## src/rtl/regfile_seq_pkg.sv

```systemverilog
`default_nettype none
// ============================================================================
// Module   : regfile_seq_pkg
// Brief    : Shared types and default widths for the register-file ALU
//            sequencer (opcodes, sequencer states, width defaults).
// Revision : 1.0 - initial release
// ============================================================================
package regfile_seq_pkg;

    localparam int c_DATA_WIDTH_DEFAULT = 16;
    localparam int c_ADDR_WIDTH_DEFAULT = 6;

    // 3-bit opcode carried on ReqOp
    typedef enum logic [2:0] {
        OP_ADD = 3'b000,
        OP_SUB = 3'b001,
        OP_AND = 3'b010,
        OP_OR  = 3'b011,
        OP_XOR = 3'b100,
        OP_SHL = 3'b101,
        OP_SHR = 3'b110,
        OP_LDI = 3'b111
    } op_t;

    // One state per pipeline phase of an operation
    typedef enum logic [1:0] {
        IDLE  = 2'd0,
        READ  = 2'd1,
        EXEC  = 2'd2,
        WRITE = 2'd3
    } state_t;

endpackage : regfile_seq_pkg
`default_nettype wire

```

## src/rtl/seq_alu.sv

```systemverilog
`default_nettype none
// ============================================================================
// Module   : seq_alu
// Brief    : Combinational ALU for the register-file sequencer. Produces the
//            result and carry/borrow for one opcode.
// Revision : 1.0 - initial release
// ============================================================================
module seq_alu
    import regfile_seq_pkg::*;
#(
    parameter int DATA_WIDTH = c_DATA_WIDTH_DEFAULT
) (
    input  op_t                   i_op,
    input  logic [DATA_WIDTH-1:0] i_a,
    input  logic [DATA_WIDTH-1:0] i_b,
    input  logic [DATA_WIDTH-1:0] i_imm,
    output logic [DATA_WIDTH-1:0] o_result,
    output logic                  o_carry
);

    // One extra bit so the carry (ADD) or borrow (SUB) falls out of the MSB
    logic [DATA_WIDTH:0] w_sum;
    logic [DATA_WIDTH:0] w_diff;
    logic [3:0]          w_shamt;

    assign w_sum   = {1'b0, i_a} + {1'b0, i_b};
    assign w_diff  = {1'b0, i_a} - {1'b0, i_b};
    assign w_shamt = i_b[3:0];

    // Opcode decode; carry stays zero for everything but ADD/SUB
    always_comb begin
        o_result = '0;
        o_carry  = 1'b0;
        case (i_op)
            OP_ADD: begin
                o_result = w_sum[DATA_WIDTH-1:0];
                o_carry  = w_sum[DATA_WIDTH];
            end
            OP_SUB: begin
                o_result = w_diff[DATA_WIDTH-1:0];
                o_carry  = w_diff[DATA_WIDTH];
            end
            OP_AND:  o_result = i_a & i_b;
            OP_OR:   o_result = i_a | i_b;
            OP_XOR:  o_result = i_a ^ i_b;
            OP_SHL:  o_result = i_a << w_shamt;
            OP_SHR:  o_result = i_a >> w_shamt;
            OP_LDI:  o_result = i_imm;
            default: o_result = '0;
        endcase
    end

endmodule : seq_alu
`default_nettype wire

```

## src/rtl/regfile_alu_sequencer.sv

```systemverilog
`default_nettype none
// ============================================================================
// Module   : regfile_alu_sequencer
// Brief    : Sole driver of the 64x16 register file port set. Accepts one
//            register-to-register operation, reads both operands, computes
//            the ALU result and writes it back (IDLE-READ-EXEC-WRITE).
// Revision : 1.0 - initial release
// ============================================================================
module regfile_alu_sequencer
    import regfile_seq_pkg::*;
#(
    parameter int DATA_WIDTH = c_DATA_WIDTH_DEFAULT,
    parameter int ADDR_WIDTH = c_ADDR_WIDTH_DEFAULT
) (
    input  logic                  Clock,
    input  logic                  Reset,
    input  logic                  ReqValid,
    output logic                  ReqReady,
    input  logic [2:0]            ReqOp,
    input  logic [ADDR_WIDTH-1:0] ReqDest,
    input  logic [ADDR_WIDTH-1:0] ReqSrcA,
    input  logic [ADDR_WIDTH-1:0] ReqSrcB,
    input  logic [DATA_WIDTH-1:0] ReqImm,
    output logic [ADDR_WIDTH-1:0] AddressA,
    output logic [ADDR_WIDTH-1:0] AddressB,
    input  logic [DATA_WIDTH-1:0] ReadDataA,
    input  logic [DATA_WIDTH-1:0] ReadDataB,
    output logic [DATA_WIDTH-1:0] WriteData,
    output logic                  WriteEnable,
    output logic                  Busy,
    output logic                  Done,
    output logic [DATA_WIDTH-1:0] Result,
    output logic                  FlagZero,
    output logic                  FlagCarry
);

    state_t                r_state;
    state_t                w_nextState;
    logic                  w_accept;

    op_t                   r_op;
    logic [ADDR_WIDTH-1:0] r_dest;
    logic [ADDR_WIDTH-1:0] r_srcA;
    logic [ADDR_WIDTH-1:0] r_srcB;
    logic [DATA_WIDTH-1:0] r_imm;
    logic [DATA_WIDTH-1:0] r_operandA;
    logic [DATA_WIDTH-1:0] r_operandB;
    logic [DATA_WIDTH-1:0] r_result;
    logic                  r_flagZero;
    logic                  r_flagCarry;

    logic [DATA_WIDTH-1:0] w_aluResult;
    logic                  w_aluCarry;

    seq_alu #(
        .DATA_WIDTH (DATA_WIDTH)
    ) u_alu (
        .i_op     (r_op),
        .i_a      (r_operandA),
        .i_b      (r_operandB),
        .i_imm    (r_imm),
        .o_result (w_aluResult),
        .o_carry  (w_aluCarry)
    );

    // State register; reset wins over any request in the same cycle
    always_ff @(posedge Clock) begin
        if (Reset) begin
            r_state <= IDLE;
        end else begin
            r_state <= w_nextState;
        end
    end

    // Next state and port-side decode. WriteEnable/Done are masked by Reset so
    // a reset landing in WRITE never commits to the register file.
    always_comb begin
        w_nextState = r_state;
        w_accept    = 1'b0;
        ReqReady    = 1'b0;
        Busy        = 1'b1;
        WriteEnable = 1'b0;
        Done        = 1'b0;
        AddressA    = r_srcA;
        case (r_state)
            IDLE: begin
                Busy     = 1'b0;
                ReqReady = ~Reset;
                w_accept = ReqValid & ~Reset;
                if (w_accept) begin
                    w_nextState = READ;
                end
            end
            READ:  w_nextState = EXEC;
            EXEC:  w_nextState = WRITE;
            WRITE: begin
                AddressA    = r_dest;
                WriteEnable = ~Reset;
                Done        = ~Reset;
                w_nextState = IDLE;
            end
            default: w_nextState = IDLE;
        endcase
    end

    // Request capture, operand latch in READ, result/flag update in EXEC
    always_ff @(posedge Clock) begin
        if (Reset) begin
            r_op        <= OP_ADD;
            r_dest      <= '0;
            r_srcA      <= '0;
            r_srcB      <= '0;
            r_imm       <= '0;
            r_operandA  <= '0;
            r_operandB  <= '0;
            r_result    <= '0;
            r_flagZero  <= 1'b0;
            r_flagCarry <= 1'b0;
        end else begin
            if (w_accept) begin
                r_op   <= op_t'(ReqOp);
                r_dest <= ReqDest;
                r_srcA <= ReqSrcA;
                r_srcB <= ReqSrcB;
                r_imm  <= ReqImm;
            end
            if (r_state == READ) begin
                r_operandA <= ReadDataA;
                r_operandB <= ReadDataB;
            end
            if (r_state == EXEC) begin
                r_result    <= w_aluResult;
                r_flagZero  <= (w_aluResult == '0);
                r_flagCarry <= w_aluCarry;
            end
        end
    end

    assign AddressB  = r_srcB;
    assign WriteData = r_result;
    assign Result    = r_result;
    assign FlagZero  = r_flagZero;
    assign FlagCarry = r_flagCarry;

endmodule : regfile_alu_sequencer
`default_nettype wire

```

## config.mk

```make
export PLATFORM = ihp-sg13g2
export DESIGN_NAME = regfile_alu_sequencer
export DESIGN_NICKNAME = d
export VERILOG_FILES = /design/src/rtl/regfile_seq_pkg.sv /design/src/rtl/seq_alu.sv /design/src/rtl/regfile_alu_sequencer.sv
export SDC_FILE = /design/constraint.sdc
export NUM_CORES = 1
export LEC_CHECK = 0
export BUFFER_PORTS_ARGS = -buffer_cell sg13g2_buf_2
export CORE_ASPECT_RATIO = 0.75
export CORE_MARGIN = 22
export CORE_UTILIZATION = 35
export DETAILED_ROUTE_END_ITERATION = 10
export GPL_ROUTABILITY_DRIVEN = 1
export PLACE_DENSITY = 0.5
export SLEW_MARGIN = 20
export SYNTH_ARGS = -nofsm -noshare
export SYNTH_HDL_FRONTEND = slang
export SYNTH_SLANG_ARGS = --single-unit
```

## constraint.sdc

```tcl
create_clock -name Clock -period 3.4 [get_ports Clock]
set_input_delay 0.17 -clock Clock [delete_from_list [all_inputs] [get_ports Clock]]
set_output_delay 0.17 -clock Clock [all_outputs]
set_load 0.02 [all_outputs]
```

Word-level counts from Yosys, hierarchy flattened. Index checks and enable logic that the tools add are counted.

Register bits after elaboration: 89. Bits of input ports: 72. Output and inout bits: 50. Logic and storage cells: 43.

$add $sub $neg: 2. Equality and inequality tests: 11. Shifts and indexed selects: 2. Muxes and demuxes: 9. Bitwise logic cells: 5. Reductions and logical operators: 3.

Operators by type and width (count): $pmux W16 S8 (1); $add A16 B16 Y17 (1); $sub A16 B16 Y17 (1); $and A16 B16 Y16 (1); $logic_not A16 Y1 (1); $or A16 B16 Y16 (1); $shl A16 B4 Y16 (1); $shr A16 B4 Y16 (1); $xor A16 B16 Y16 (1); $eq A3 B3 Y1 const B (4); $pmux W2 S4 (1); $eq A3 B2 Y1 const B (2); $mux W6 (1); $eq A2 B2 Y1 const B (2); $mux W1 (4); $eq A3 B1 Y1 const B (1); $logic_not A3 Y1 (1); $eq A2 B1 Y1 const B (1); $logic_not A2 Y1 (1); $mux W2 (1); $ne A2 B2 Y1 const B (1); $pmux W1 S2 (1); $and A1 B1 Y1 (1); $not A1 Y1 (1).

Logic depth before layout (Yosys ltp). Gate-level depths: netlist of the first run.

Depth in word-level cells: 4. Mapped depth: 15. Mapped depth without buffers: 11.

Cells and area by module. A second synthesis of the first run with hierarchy kept.

Cell total of the unflattened synthesis: 1023. Area total of the unflattened synthesis: 13658.1 µm².

By module, submodules not included: regfile_alu_sequencer (times used 1, cells an instance 381, area an instance 7319.3 µm², sequential area each 4360.0 µm²); seq_alu (times used 1, cells an instance 642, area an instance 6338.8 µm², sequential area each 0.0 µm²).

Least setup slack after synthesis of the first run. No wires, ideal clock.

Path kind: register to register. Start point: register r_operandB[1]. End point: register r_flagZero (netlist: FlagZero). Setup time: 0.117 ns. Data arrival time: 1.880 ns. Required time: 3.283 ns. Path slack: 1.403 ns. Cell stages (with the launch flop): 16. Buffers on the path: 4. Clock period less this slack: 1.997 ns. Path through: dfrbpq_1 -> buf_8 -> and2_1 -> buf_2 -> a221oi_1 -> buf_2 -> a21oi_2 -> o21ai_1 -> a221oi_1 -> buf_4 -> mux2_1 -> or4_1 -> nor4_2 -> nand4_1 -> nor4_2 -> a21o_1.

Longest elaborated chain between the ends: 3. Elaborated cells on any way between the ends: 9. Classes of those cells: 2 x add/sub; 2 x shift; 1 x mux; 3 x bitwise; 1 x reduce/logical.

Ends and longest elaborated chain: start: declaration (line regfile_alu_sequencer.sv:47) `logic [DATA_WIDTH-1:0] r_operandB;`; start signal: assignment (line regfile_alu_sequencer.sv:129) `r_operandB <= ReadDataB;`; $sub A16 B16 Y17, or another cell as far along (line seq_alu.sv:27) `assign w_diff = {1'b0, i_a} - {1'b0, i_b};`; $pmux W16 S8 (*) (line seq_alu.sv:34) `case (i_op)`; $logic_not A16 Y1 (*) (line regfile_alu_sequencer.sv:133) `r_flagZero <= (w_aluResult == '0);`; end signal: assignment (line regfile_alu_sequencer.sv:133); end: declaration (line regfile_alu_sequencer.sv:49) `logic r_flagZero;`.

Every way passes the cells marked *; elsewhere a longest branch is shown, timed or not. A chain may end at the register's enable or synchronous reset.

Worst setup path after layout of the first run. Ends and elaborated chain as after synthesis.

==> results of run 1 <==
[metal layers]
layer   vias up  GRT usage  part of all wire  wire length, um
Metal5        -    0.00140            0.0048              206
Metal2     3993      0.186              0.44            19300
Metal3      169      0.178              0.53            23000
Metal1     4354          -                 -                -
Metal4       14   0.000561             0.021              916
[cell type report]
cell class,count,area [um2],share of cell area
Inverter,29,158,0.00913
Timing Repair Buffer,256,2280,0.132
Multi-Input combinational cell,869,9060,0.524
Clock buffer,17,749,0.0434
Sequential cell,89,4360,0.252
Tie cell,89,646,0.0374
Clock inverter,7,38.1,0.00220
[where the power goes]
group | total (mW) | internal, mW | switching [mW]
Sequential | 1.56 | 1.51 | 0.0504
Clock | 1.07 | 0.711 | 0.355
Combinational | 0.709 | 0.282 | 0.426
Total | 3.33 | 2.50 | 0.831
[cell families after synthesis]
kind of cell	after synthesis	share of synthesized area
simple gates	511	0.294
buf+inv	167	0.0852
other cells	1	0.000495
xor+xnor	22	0.0218
mux	71	0.119
compound gates	265	0.182
flops	89	0.297
[timing repair]
item                                    CTS  global route
hold buffers                             14             7
endpoints found under the hold margin    14             7
endpoints found under the setup margin    0             0
[cells in the final DEF, fill, tap and decap left out, types with 21 or more instances in the layout]
cell             n
nand2_1        207
nand3_1         24
dfrbpq_1        89
o21ai_1        109
nor2b_1         26
a22oi_1         31
buf_1          110
mux2_1          48
buf_2          125
a21oi_1         79
a221oi_1        26
dlygate4sd3_1   21
inv_1           36
nor3_1          40
nor2_1          96
nand4_1         22
mux4_1          23
tiehi           89
[flip-flops by register name, indices dropped and copies added, names as in the netlist]
| name | count |
|---|---|
| r_srcA | 6 |
| FlagCarry | 1 |
| r_operandB | 16 |
| Result | 16 |
| r_dest | 6 |
| FlagZero | 1 |
| r_imm | 16 |
| AddressB | 6 |
| r_state | 2 |
| r_operandA | 16 |
| r_op | 3 |
[worst min-delay path, delay by kind of cell]
kind,cells,cell delay (ns)
and+or+nand+nor,1,0.03
buffers and inverters,1,0.06
AOI/OAI and AO/OA,1,0.04
[path summary, 6_finish.rpt]
kind	start	endpoint	slack (ns)	depth (start not counted)
max	r_operandB[1]	FlagZero	0.44	12
min	ReqSrcA[3]	r_srcA[3]	0.03	3
max reg2reg	r_operandB[1]	FlagZero	0.44	12
min reg2reg	AddressB[4]	AddressB[4]	0.29	2
[stage by stage]
step	utilization	setup WS (ns)
after floorplan	-	1.40
after global placement	0.393	0.604
after detailed placement	0.393	0.569
after CTS	0.418	0.521
after global routing	0.421	0.274
final	0.421	0.439
==> out/results.txt, run 1 <==
largest net degree at the start of global routing - 17
TAP cells - 0
Seq/Total Area, Yosys - 0.297
final net count - 1423
total power - 3.33 mW
max-fanout violation count - 1
final hold vios - 0
# IOs - 122
critical path endpoint category - flip-flop
Worst Hold Class - in2reg
critical path arrival - 3.15 ns
Leak - 1560 nW
# fillers - 2635
Yosys cell types - 38
Setup Skew - 0.00895 ns
P&R area growth vs syn - 17.8%
Max Slew Vio Count - 0
n_diodes - 0
share of cells above drive strength 1 - 0.112
Crit Path Category - reg2reg
Clock Latency Late Sink - 0.30 ns
Residual DRC - 0
1st-pass router iterations - 5
placed insts - 1311
WHS - 0.0336 ns
DRT iter0 DRCs - 442
dpl hpwl - 36100 um
Total Wirelength - 43300 um
vias in the first global route - 8747
run status - finished, violations left
Yosys top cell area share - 0.297
Chip Height - 221 um
clk slew on worst S/H paths - 0.03 ns
initial antenna violation count - 0
Syn. warnings - 1
PD cells - 193 nW/um2
failing checks - max-fanout violations
Syn Std Cell Area - 14700 um2
post-layout min period - 2.96 ns
Tot GR Track Use - 0.0915
Rows - 46
startpoint types - flip-flop
CP bufs+invs - 1
Slew HR - 0.773
die area - 62100 um2
maximum vdd drop - 2.46 mV
Vias - 8530
post-cts sizing count - 0
clock sinks - 89
Slew @ Worst Pin - 0.570 ns
leading post-synthesis cells by cell area - dfrbpq_1 30%, nand2_1 10%, o21ai_1 6.7%, mux4_1 6.0%, mux2_1 5.9%
CTS Root Buffer Type - buf_8
fin cells - 1356
core area - 41100 um2
post-synth top area cell - dfrbpq_1
routability cong. - 0.538
RSZ-0062 raised after global routing - no
Critical Path Slowest Stage Cell - a221oi_1
delay of the slowest cell on the worst path - 0.46 ns
Post-CTS Setup Repair Bufs - 0
via/cell ratio - 6.29
placed inst area - 16200 um2
routed len/inst - 32.0 um
H-tree lvl count - 4
CTS tree - built
first-pass GRT wire length - 63800 um
CTS max path bufs - 2
maximum clock rate - 0.338 GHz
setup TNS - 0 ns
worst path required time - 3.59 ns
cell area after layout - 17300 um2
top cells by count, synth - 207 x nand2_1, 115 x buf_1, 109 x o21ai_1
count leader, synth - nand2_1
grt total ovfl - 0
ys flop type - dfrbpq_1
Avg Cell Area, Syn - 13.0 um2
Yosys reg bits - 89
Final Cycle Share - 0.871
maxcap violations - 0
kind of cell adding the most delay to the critical path - simple AND/OR/NAND/NOR gates
peak fanout along the critical path - 8
Syn Inst Count - 1126
cts bufs inserted - 17
I/O Buffers - 121
final setup vio count - 0
effective utilization at floorplan - 0.357
Die X - 280 um
DRT antenna net count - 0
CP Cell Sequence - buf_1 -> or2_1 -> a221oi_1 -> a21oi_2 -> nor2_1 -> mux2_1 -> nor4_1 -> nand4_1 -> nor4_2 -> nand4_1 -> nor4_2 -> a21o_1
Power figures use the tool's default switching activity.
==> run 2: changes to the inputs <==
--- a/config.mk
+++ b/config.mk
@@ -5,6 +5,7 @@
 export SDC_FILE = /design/constraint.sdc
 export NUM_CORES = 1
 export LEC_CHECK = 0
+export ABC_AREA = 1
 export BUFFER_PORTS_ARGS = -buffer_cell sg13g2_buf_2
 export CORE_ASPECT_RATIO = 0.75
 export CORE_MARGIN = 22
==> out/results.txt, run 2 <==
Slew @ Worst Pin - 0.531 ns (-0.0382 ns)
Worst Hold Class - in2reg
final core utilization - 0.423 (+0.00225)
Final Cycle Share - 0.767 (-0.104)
DRT antenna net count - 0 (unchanged)
startpoint types - flip-flop
routed len/inst - 27.5 um (-14%)
via/cell ratio - 5.77 (-8.2%)
Critical Path Sink - FlagZero
FF-to-FF path depth - 23 (+11)
Yosys reg bits - 89 (unchanged)
maximum clock rate - 0.384 GHz (+14%)
Setup Skew - 0.0123 ns (+0.00335 ns)
CTS tree - built
maximum vdd drop - 8.75 mV (+260%)
Avg Cell Area, Syn - 11.8 um2 (-9.1%)
critical path endpoint category - flip-flop
Syn Inst Count - 1062 (-5.7%)
reg2reg end - FlagZero
maxcap violations - 0 (unchanged)
core area - 35500 um2 (-14%)
Tot GR Track Use - 0.0865 (-0.00509)
Residual DRC - 0 (unchanged)
most frequent cells in the layout - 168 x nand2_1, 144 x o21ai_1, 143 x inv_1, 121 x buf_2
n_diodes - 0 (unchanged)
peak fanout along the critical path - 8 (unchanged)
CTS Hold Buffers Added - 1 (-13)
initial antenna violation count - 0 (unchanged)
top cells by count, synth - 168 x nand2_1, 144 x o21ai_1, 136 x inv_1
final net count - 1363 (-4.2%)
P&R area growth vs syn - 19.4%
worst path required time - 3.58 ns (about the same)
R2R Setup Slk - 0.79 ns (+0.35 ns)
TAP cells - 0 (unchanged)
critical path arrival - 2.79 ns (-0.36 ns)
leading cell type in the layout, fill and taps excluded - nand2_1
RSZ-0062 raised after global routing - no
Seq/Total Area, Yosys - 0.347 (+0.0495)
Post-CTS Setup Repair Bufs - 0 (unchanged)
# IOs - 122 (unchanged)
post-cts sizing count - 0 (unchanged)
Slew HR - 0.788 (+0.0152)
Yosys top cell area share - 0.347 (+0.0495)
placed insts - 1265 (-3.5%)
vias in the first global route - 7759 (-11%)
run status - finished, violations left
PD cells - 219 nW/um2 (+14%)
post-synth top area cell - dfrbpq_1
Syn. warnings - 1 (unchanged)
Leak - 1320 nW (-15%)
first-pass GRT wire length - 53000 um (-17%)
routability cong. - 0.536 (-0.54%)
HP Start - ReadDataA[1]
DRT iter0 DRCs - 341 (-23%)
post-layout min period - 2.61 ns (-0.354 ns)
Die X - 263 um (-6.3%)
effective utilization at floorplan - 0.354 (-0.00306)
grt total ovfl - 0 (unchanged)
total power - 3.29 mW (-1.3%)
leading post-synthesis cells by cell area - dfrbpq_1 35%, o21ai_1 10%, nand2_1 9.7%, a21oi_1 7.9%, nand3_1 7.9%
die area - 54700 um2 (-12%)
Final WS setup - 0.793 ns (+0.354 ns)
Yosys cell types - 36 (-5.3%)
Chip Height - 208 um (-5.9%)
# fillers - 2410 (-8.5%)
max-fanout violation count - 1 (unchanged)
Syn Std Cell Area - 12600 um2 (-14%)
setup TNS - 0 ns (unchanged)
clock sinks - 89 (unchanged)
CTS Root Buffer Type - buf_8
final hold vios - 0 (unchanged)
Total Wirelength - 35600 um (-18%)
cts bufs inserted - 17 (unchanged)
final setup vio count - 0 (unchanged)
Max Slew Vio Count - 0 (unchanged)
failing checks - max-fanout violations
Crit Path Category - reg2reg
fin cells - 1296 (-4.4%)
1st-pass router iterations - 5 (unchanged)
share of cells above drive strength 1 - 0.143 (+0.0307)
dpl hpwl - 29900 um (-17%)
Vias - 7480 (-12%)
DP Worst Slack - 0.850 ns (+0.281 ns)
Rows - 43 (-6.5%)
Reg2Reg Launch Point - r_operandB[1]
count leader, synth - nand2_1
H-tree lvl count - 4 (unchanged)
ys flop type - dfrbpq_1
largest net degree at the start of global routing - 17 (unchanged)
crit path launch - r_operandB[1]
I/O Buffers - 121 (unchanged)
CTS max path bufs - 2 (unchanged)
clk slew on worst S/H paths - 0.03 ns (about the same)
WL Metal2 - 16200 um (-16%)
Clock Latency Late Sink - 0.31 ns (about the same)
Metal4 WL - 689 um (-25%)
Metal3 wire len - 18700 um (-18%)
-- run 2: cell types whose count changed after synthesis, sizes merged, moves of 17 or more --
| cell | change |
|---|---|
| a21oi | +31 |
| a221oi | -19 |
| a22oi | -22 |
| and2 | -17 |
| buf | -61 |
| inv | +112 |
| mux2 | -39 |
| mux4 | -23 |
| nand3 | +86 |
| nor3 | -24 |
| o21ai | +35 |
-- run 2: logic make-up (layout without fill, tap and decap cells) --
group / after synthesis / after routing / share of synthesized area
AND/OR/NAND/NOR: 464 / 464 / 0.309
AO/OA/AOI/OAI: 276 / 276 / 0.205
buffers and inverters: 218 / 364 / 0.119
flip-flops: 89 / 89 / 0.347
multiplexers: 9 / 9 / 0.0130
XOR/XNOR: 5 / 5 / 0.00577
other: 1 / 89 / 0.000577
-- run 2: worst min path at each step --
stage / cells after the start / endpoint
finish: 3 / r_operandA[1]
global route: 3 / r_imm[6]
CTS: 3 / AddressB[2]
detailed placement: 2 / AddressB[0]
global placement: 2 / r_srcA[0]
floorplan: 1 / r_state[1]
-- run 2: layout make-up --
type / instances / area, um2 / area share
tie: 89 / 646 / 0.0430
clock buffer: 17 / 749 / 0.0499
sequential: 89 / 4360 / 0.290
timing repair buffer: 199 / 1730 / 0.115
multi-input combinational: 754 / 6710 / 0.447
clock inverter: 7 / 38.1 / 0.00254
inverter: 141 / 791 / 0.0527
-- run 2: through the flow --
stage | area [um2] | hold slack (ns)
floorplan | 13200 | 0.223
global placement | 14100 | 0.285
detailed placement | 14100 | 0.287
CTS | 14900 | 0.00671
global route | 15000 | 0.00337
finish | 15000 | 0.0371
-- run 2: critical path, stage by stage, from the launching register on --
cell,delay (ns)
dfrbpq_1,0.29
buf_1,0.21
buf_1,0.20
buf_1,0.20
nand2_1,0.09
o21ai_1,0.11
nand2_1,0.11
nand3_1,0.07
nand4_1,0.10
nor2_1,0.15
nand2_1,0.09
nor2_1,0.06
nand2_1,0.05
nor2_1,0.06
nand3_1,0.10
nor3_1,0.10
nand2_1,0.07
nor2_1,0.07
nand3_1,0.10
nor2_2,0.07
nand2_2,0.05
nor2_2,0.07
nor2b_2,0.04
nor2b_2,0.04
-- run 2: report_power, final --
group / internal [mW] / total [mW] / switching (mW)
Clock: 0.711 / 1.07 / 0.360
Combinational: 0.209 / 0.641 / 0.431
Sequential: 1.52 / 1.58 / 0.0536
Total: 2.44 / 3.29 / 0.844
-- run 2: metal layers --
metal	vias to the layer above	global-route usage	share of wire
Metal5	-	0	0.00095
Metal4	4	0	0.019
Metal3	138	0.166	0.53
Metal2	3419	0.180	0.45
Metal1	3919	-	-
==> run 3: changes to the inputs <==
--- a/config.mk
+++ b/config.mk
@@ -12,7 +12,7 @@
 export CORE_UTILIZATION = 35
 export DETAILED_ROUTE_END_ITERATION = 10
 export GPL_ROUTABILITY_DRIVEN = 1
-export PLACE_DENSITY = 0.5
+export PLACE_DENSITY = 0.52
 export SLEW_MARGIN = 20
 export SYNTH_ARGS = -nofsm -noshare
 export SYNTH_HDL_FRONTEND = slang
==> constraint.sdc (replaced) <==
create_clock -name Clock -period 2.3 [get_ports Clock]
set_input_delay 0.115 -clock Clock [delete_from_list [all_inputs] [get_ports Clock]]
set_output_delay 0.115 -clock Clock [all_outputs]
set_load 0.02 [all_outputs]
==> out/results.txt, run 3 (synthesis gave the netlist of run 2 again) <==
run status - finished, violations left
failing checks - max-fanout violations
Metal4 WL - 869 um (+26%)
cell area after layout - 16700 um2 (+11%)
final core utilization - 0.472 (+0.0485)
effective utilization at floorplan - 0.354 (unchanged)
P_int - 3.76 mW (+54%)
setup TNS - 0 ns (unchanged)
switching component of the power - 1.31 mW (+55%)
delay of the slowest cell on the worst path - 0.23 ns (-0.06 ns)
PD cells - 302 nW/um2 (+38%)
post-layout min period - 2.23 ns (-0.380 ns)
P&R area growth vs syn - 33.1%
die area - 54700 um2 (unchanged)
max-fanout violation count - 1 (unchanged)
fin cells - 1439 (+11%)
Leak - 1250 nW (-5.9%)
Metal3 wire len - 18500 um (-1.4%)
clk slew on worst S/H paths - 0.03 ns (about the same)
maximum vdd drop - 7.78 mV (-11%)
grt total ovfl - 0 (unchanged)
dpl hpwl - 30100 um (+0.54%)
WL Metal2 - 17200 um (+6.2%)
kind of cell adding the most delay to the critical path - simple AND/OR/NAND/NOR gates
Residual DRC - 0 (unchanged)
Critical Path Slowest Stage Cell - o21ai_1
first-pass GRT wire length - 54300 um (+2.4%)
Die X - 263 um (unchanged)
vias in the first global route - 8126 (+4.7%)
RSZ-0062 raised after global routing - yes
area of the multi-input gates - 6830 um2 (+1.8%)
Total Wirelength - 36700 um (+2.8%)
Slew HR - 0.878 (+0.0898)
via/cell ratio - 5.49 (-4.9%)
Crit Path Category - reg2reg
DP Worst Slack - 0.0305 ns (-0.820 ns)
largest net degree at the start of global routing - 17 (unchanged)
CTS max path bufs - 2 (unchanged)
register area - 4360 um2 (about the same)
DRT iter0 DRCs - 333 (-2.3%)
# IOs - 122 (unchanged)
placed insts - 1346 (+6.4%)
routability cong. - 0.536 (+0.17%)
routed len/inst - 25.5 um (-7.4%)
Vias - 7898 (+5.6%)
Final Cycle Share - 0.968 (+0.201)
total power - 5.06 mW (+54%)
final setup vio count - 0 (unchanged)
Switching Fraction - 0.258 (+0.00110)
Tot GR Track Use - 0.0880 (+0.00150)
WHS - 0.0133 ns (-0.0238 ns)
final hold vios - 0 (unchanged)
Max Slew Vio Count - 0 (unchanged)
startpoint types - flip-flop
critical path endpoint category - flip-flop
final net count - 1506 (+10%)
placed inst area - 14800 um2 (+4.8%)
I/O Buffers - 121 (unchanged)
CP bufs+invs - 3 (unchanged)
Final WS setup - 0.0733 ns (-0.720 ns)
worst path required time - 2.48 ns (-1.10 ns)
TAP cells - 0 (unchanged)
CTS Root Buffer Type - buf_8
# fillers - 2284 (-5.2%)
Clock Latency Late Sink - 0.31 ns (about the same)
clock sinks - 89 (unchanged)
core area - 35500 um2 (unchanged)
Slew @ Worst Pin - 0.306 ns (-0.225 ns)
H-tree lvl count - 4 (unchanged)
leading cell type in the layout, fill and taps excluded - nand2_1
CTS tree - built
Combinational Power Share - 0.229 (+0.034)
maxcap violations - 0 (unchanged)
share of cells above drive strength 1 - 0.169 (+0.0261)
DRT antenna net count - 0 (unchanged)
1st-pass router iterations - 5 (unchanged)
Chip Height - 208 um (unchanged)
n_diodes - 0 (unchanged)
power share of the clock group - 0.313 (-0.013)
peak fanout along the critical path - 8 (unchanged)
initial antenna violation count - 0 (unchanged)
maximum clock rate - 0.449 GHz (+17%)
most frequent cells in the layout - 156 x nand2_1, 145 x buf_1, 144 x o21ai_1, 143 x inv_1, 137 x buf_2
cts bufs inserted - 17 (unchanged)
critical path arrival - 2.41 ns (-0.38 ns)
Worst Hold Class - in2reg
sequential power share - 0.458 (-0.021)
Rows - 43 (unchanged)
most numerous cell on the critical path - nand2_2
Setup Skew - 0.0127 ns (+0.000431 ns)
## run 3: cell types whose count changed in the layout (fill, tap and decap cells not counted), moves of 4 or more
cell           previous run  this run
a21oi_1                 110       104
a21oi_2                   2         8
buf_1                    71       145
buf_2                   121       137
buf_4                     0         6
buf_8                     1         5
dlygate4sd3_1             7        49
nand2_1                 168       156
nand2_2                  31        43
nor2_1                   85        77
nor2_2                    4        12
## run 3: timing repair
action,CTS,global route
endpoints found under the setup margin,0,5
resized for setup,0,45
setup buffers,0,20
hold buffers,46,3
endpoints found under the hold margin,46,3
## run 3: layout make-up
| type | count | share of cell area |
|---|---|---|
| Inverter | 141 | 0.0472 |
| Multi-Input combinational cell | 754 | 0.408 |
| Clock buffer | 17 | 0.0448 |
| Tie cell | 89 | 0.0386 |
| Sequential cell | 89 | 0.261 |
| Timing Repair Buffer | 342 | 0.198 |
| Clock inverter | 7 | 0.00228 |
## run 3: power by group through the flow
stage / sequential [mW] / combinational (mW) / clock, mW
5_1_grt: 2.33 / 1.27 / 1.68
6_report: 2.32 / 1.16 / 1.58
3_5_place_dp: 2.34 / 1.02 / 0
4_1_cts: 2.32 / 1.08 / 1.62
2_1_floorplan: 2.33 / 0.639 / 0
3_3_place_gp: 2.34 / 1.03 / 0
## run 3: layer usage
metal,part of all wire,global-route usage
Metal2,0.47,0.191
Metal3,0.50,0.162
Metal4,0.024,0.000244
Metal5,0.0033,0.000817
## run 3: final timing paths
| kind | start | end | slack [ns] | cells after the start |
|---|---|---|---|---|
| min | ReadDataB[13] | r_operandB[13] | 0.01 | 3 |
| max | r_operandB[0] | FlagZero | 0.07 | 27 |
| max reg2reg | r_operandB[0] | FlagZero | 0.07 | 27 |
| min reg2reg | AddressB[4] | AddressB[4] | 0.29 | 2 |
## run 3: worst register-to-register path, stage by stage, from the launching register on
cell and delay, ns:
dfrbpq_2 0.19, buf_8 0.09, inv_8 0.03, nor2_2 0.03
o21ai_1 0.23, nand2_2 0.11, nand2_2 0.04, nand2_2 0.05
nand2_2 0.05, nand2_2 0.06, nand2_2 0.05, nand3_1 0.09
nand2_1 0.07, nand2_2 0.06, nand2_2 0.06, buf_2 0.09
nand2_1 0.05, nand2_1 0.05, a21oi_2 0.07, nor3_2 0.10
nand2_1 0.08, nor2_1 0.07, nand3_1 0.11, nor2_2 0.09
nand2_2 0.06, nor2_2 0.06, nor2b_2 0.04, nor2b_2 0.04
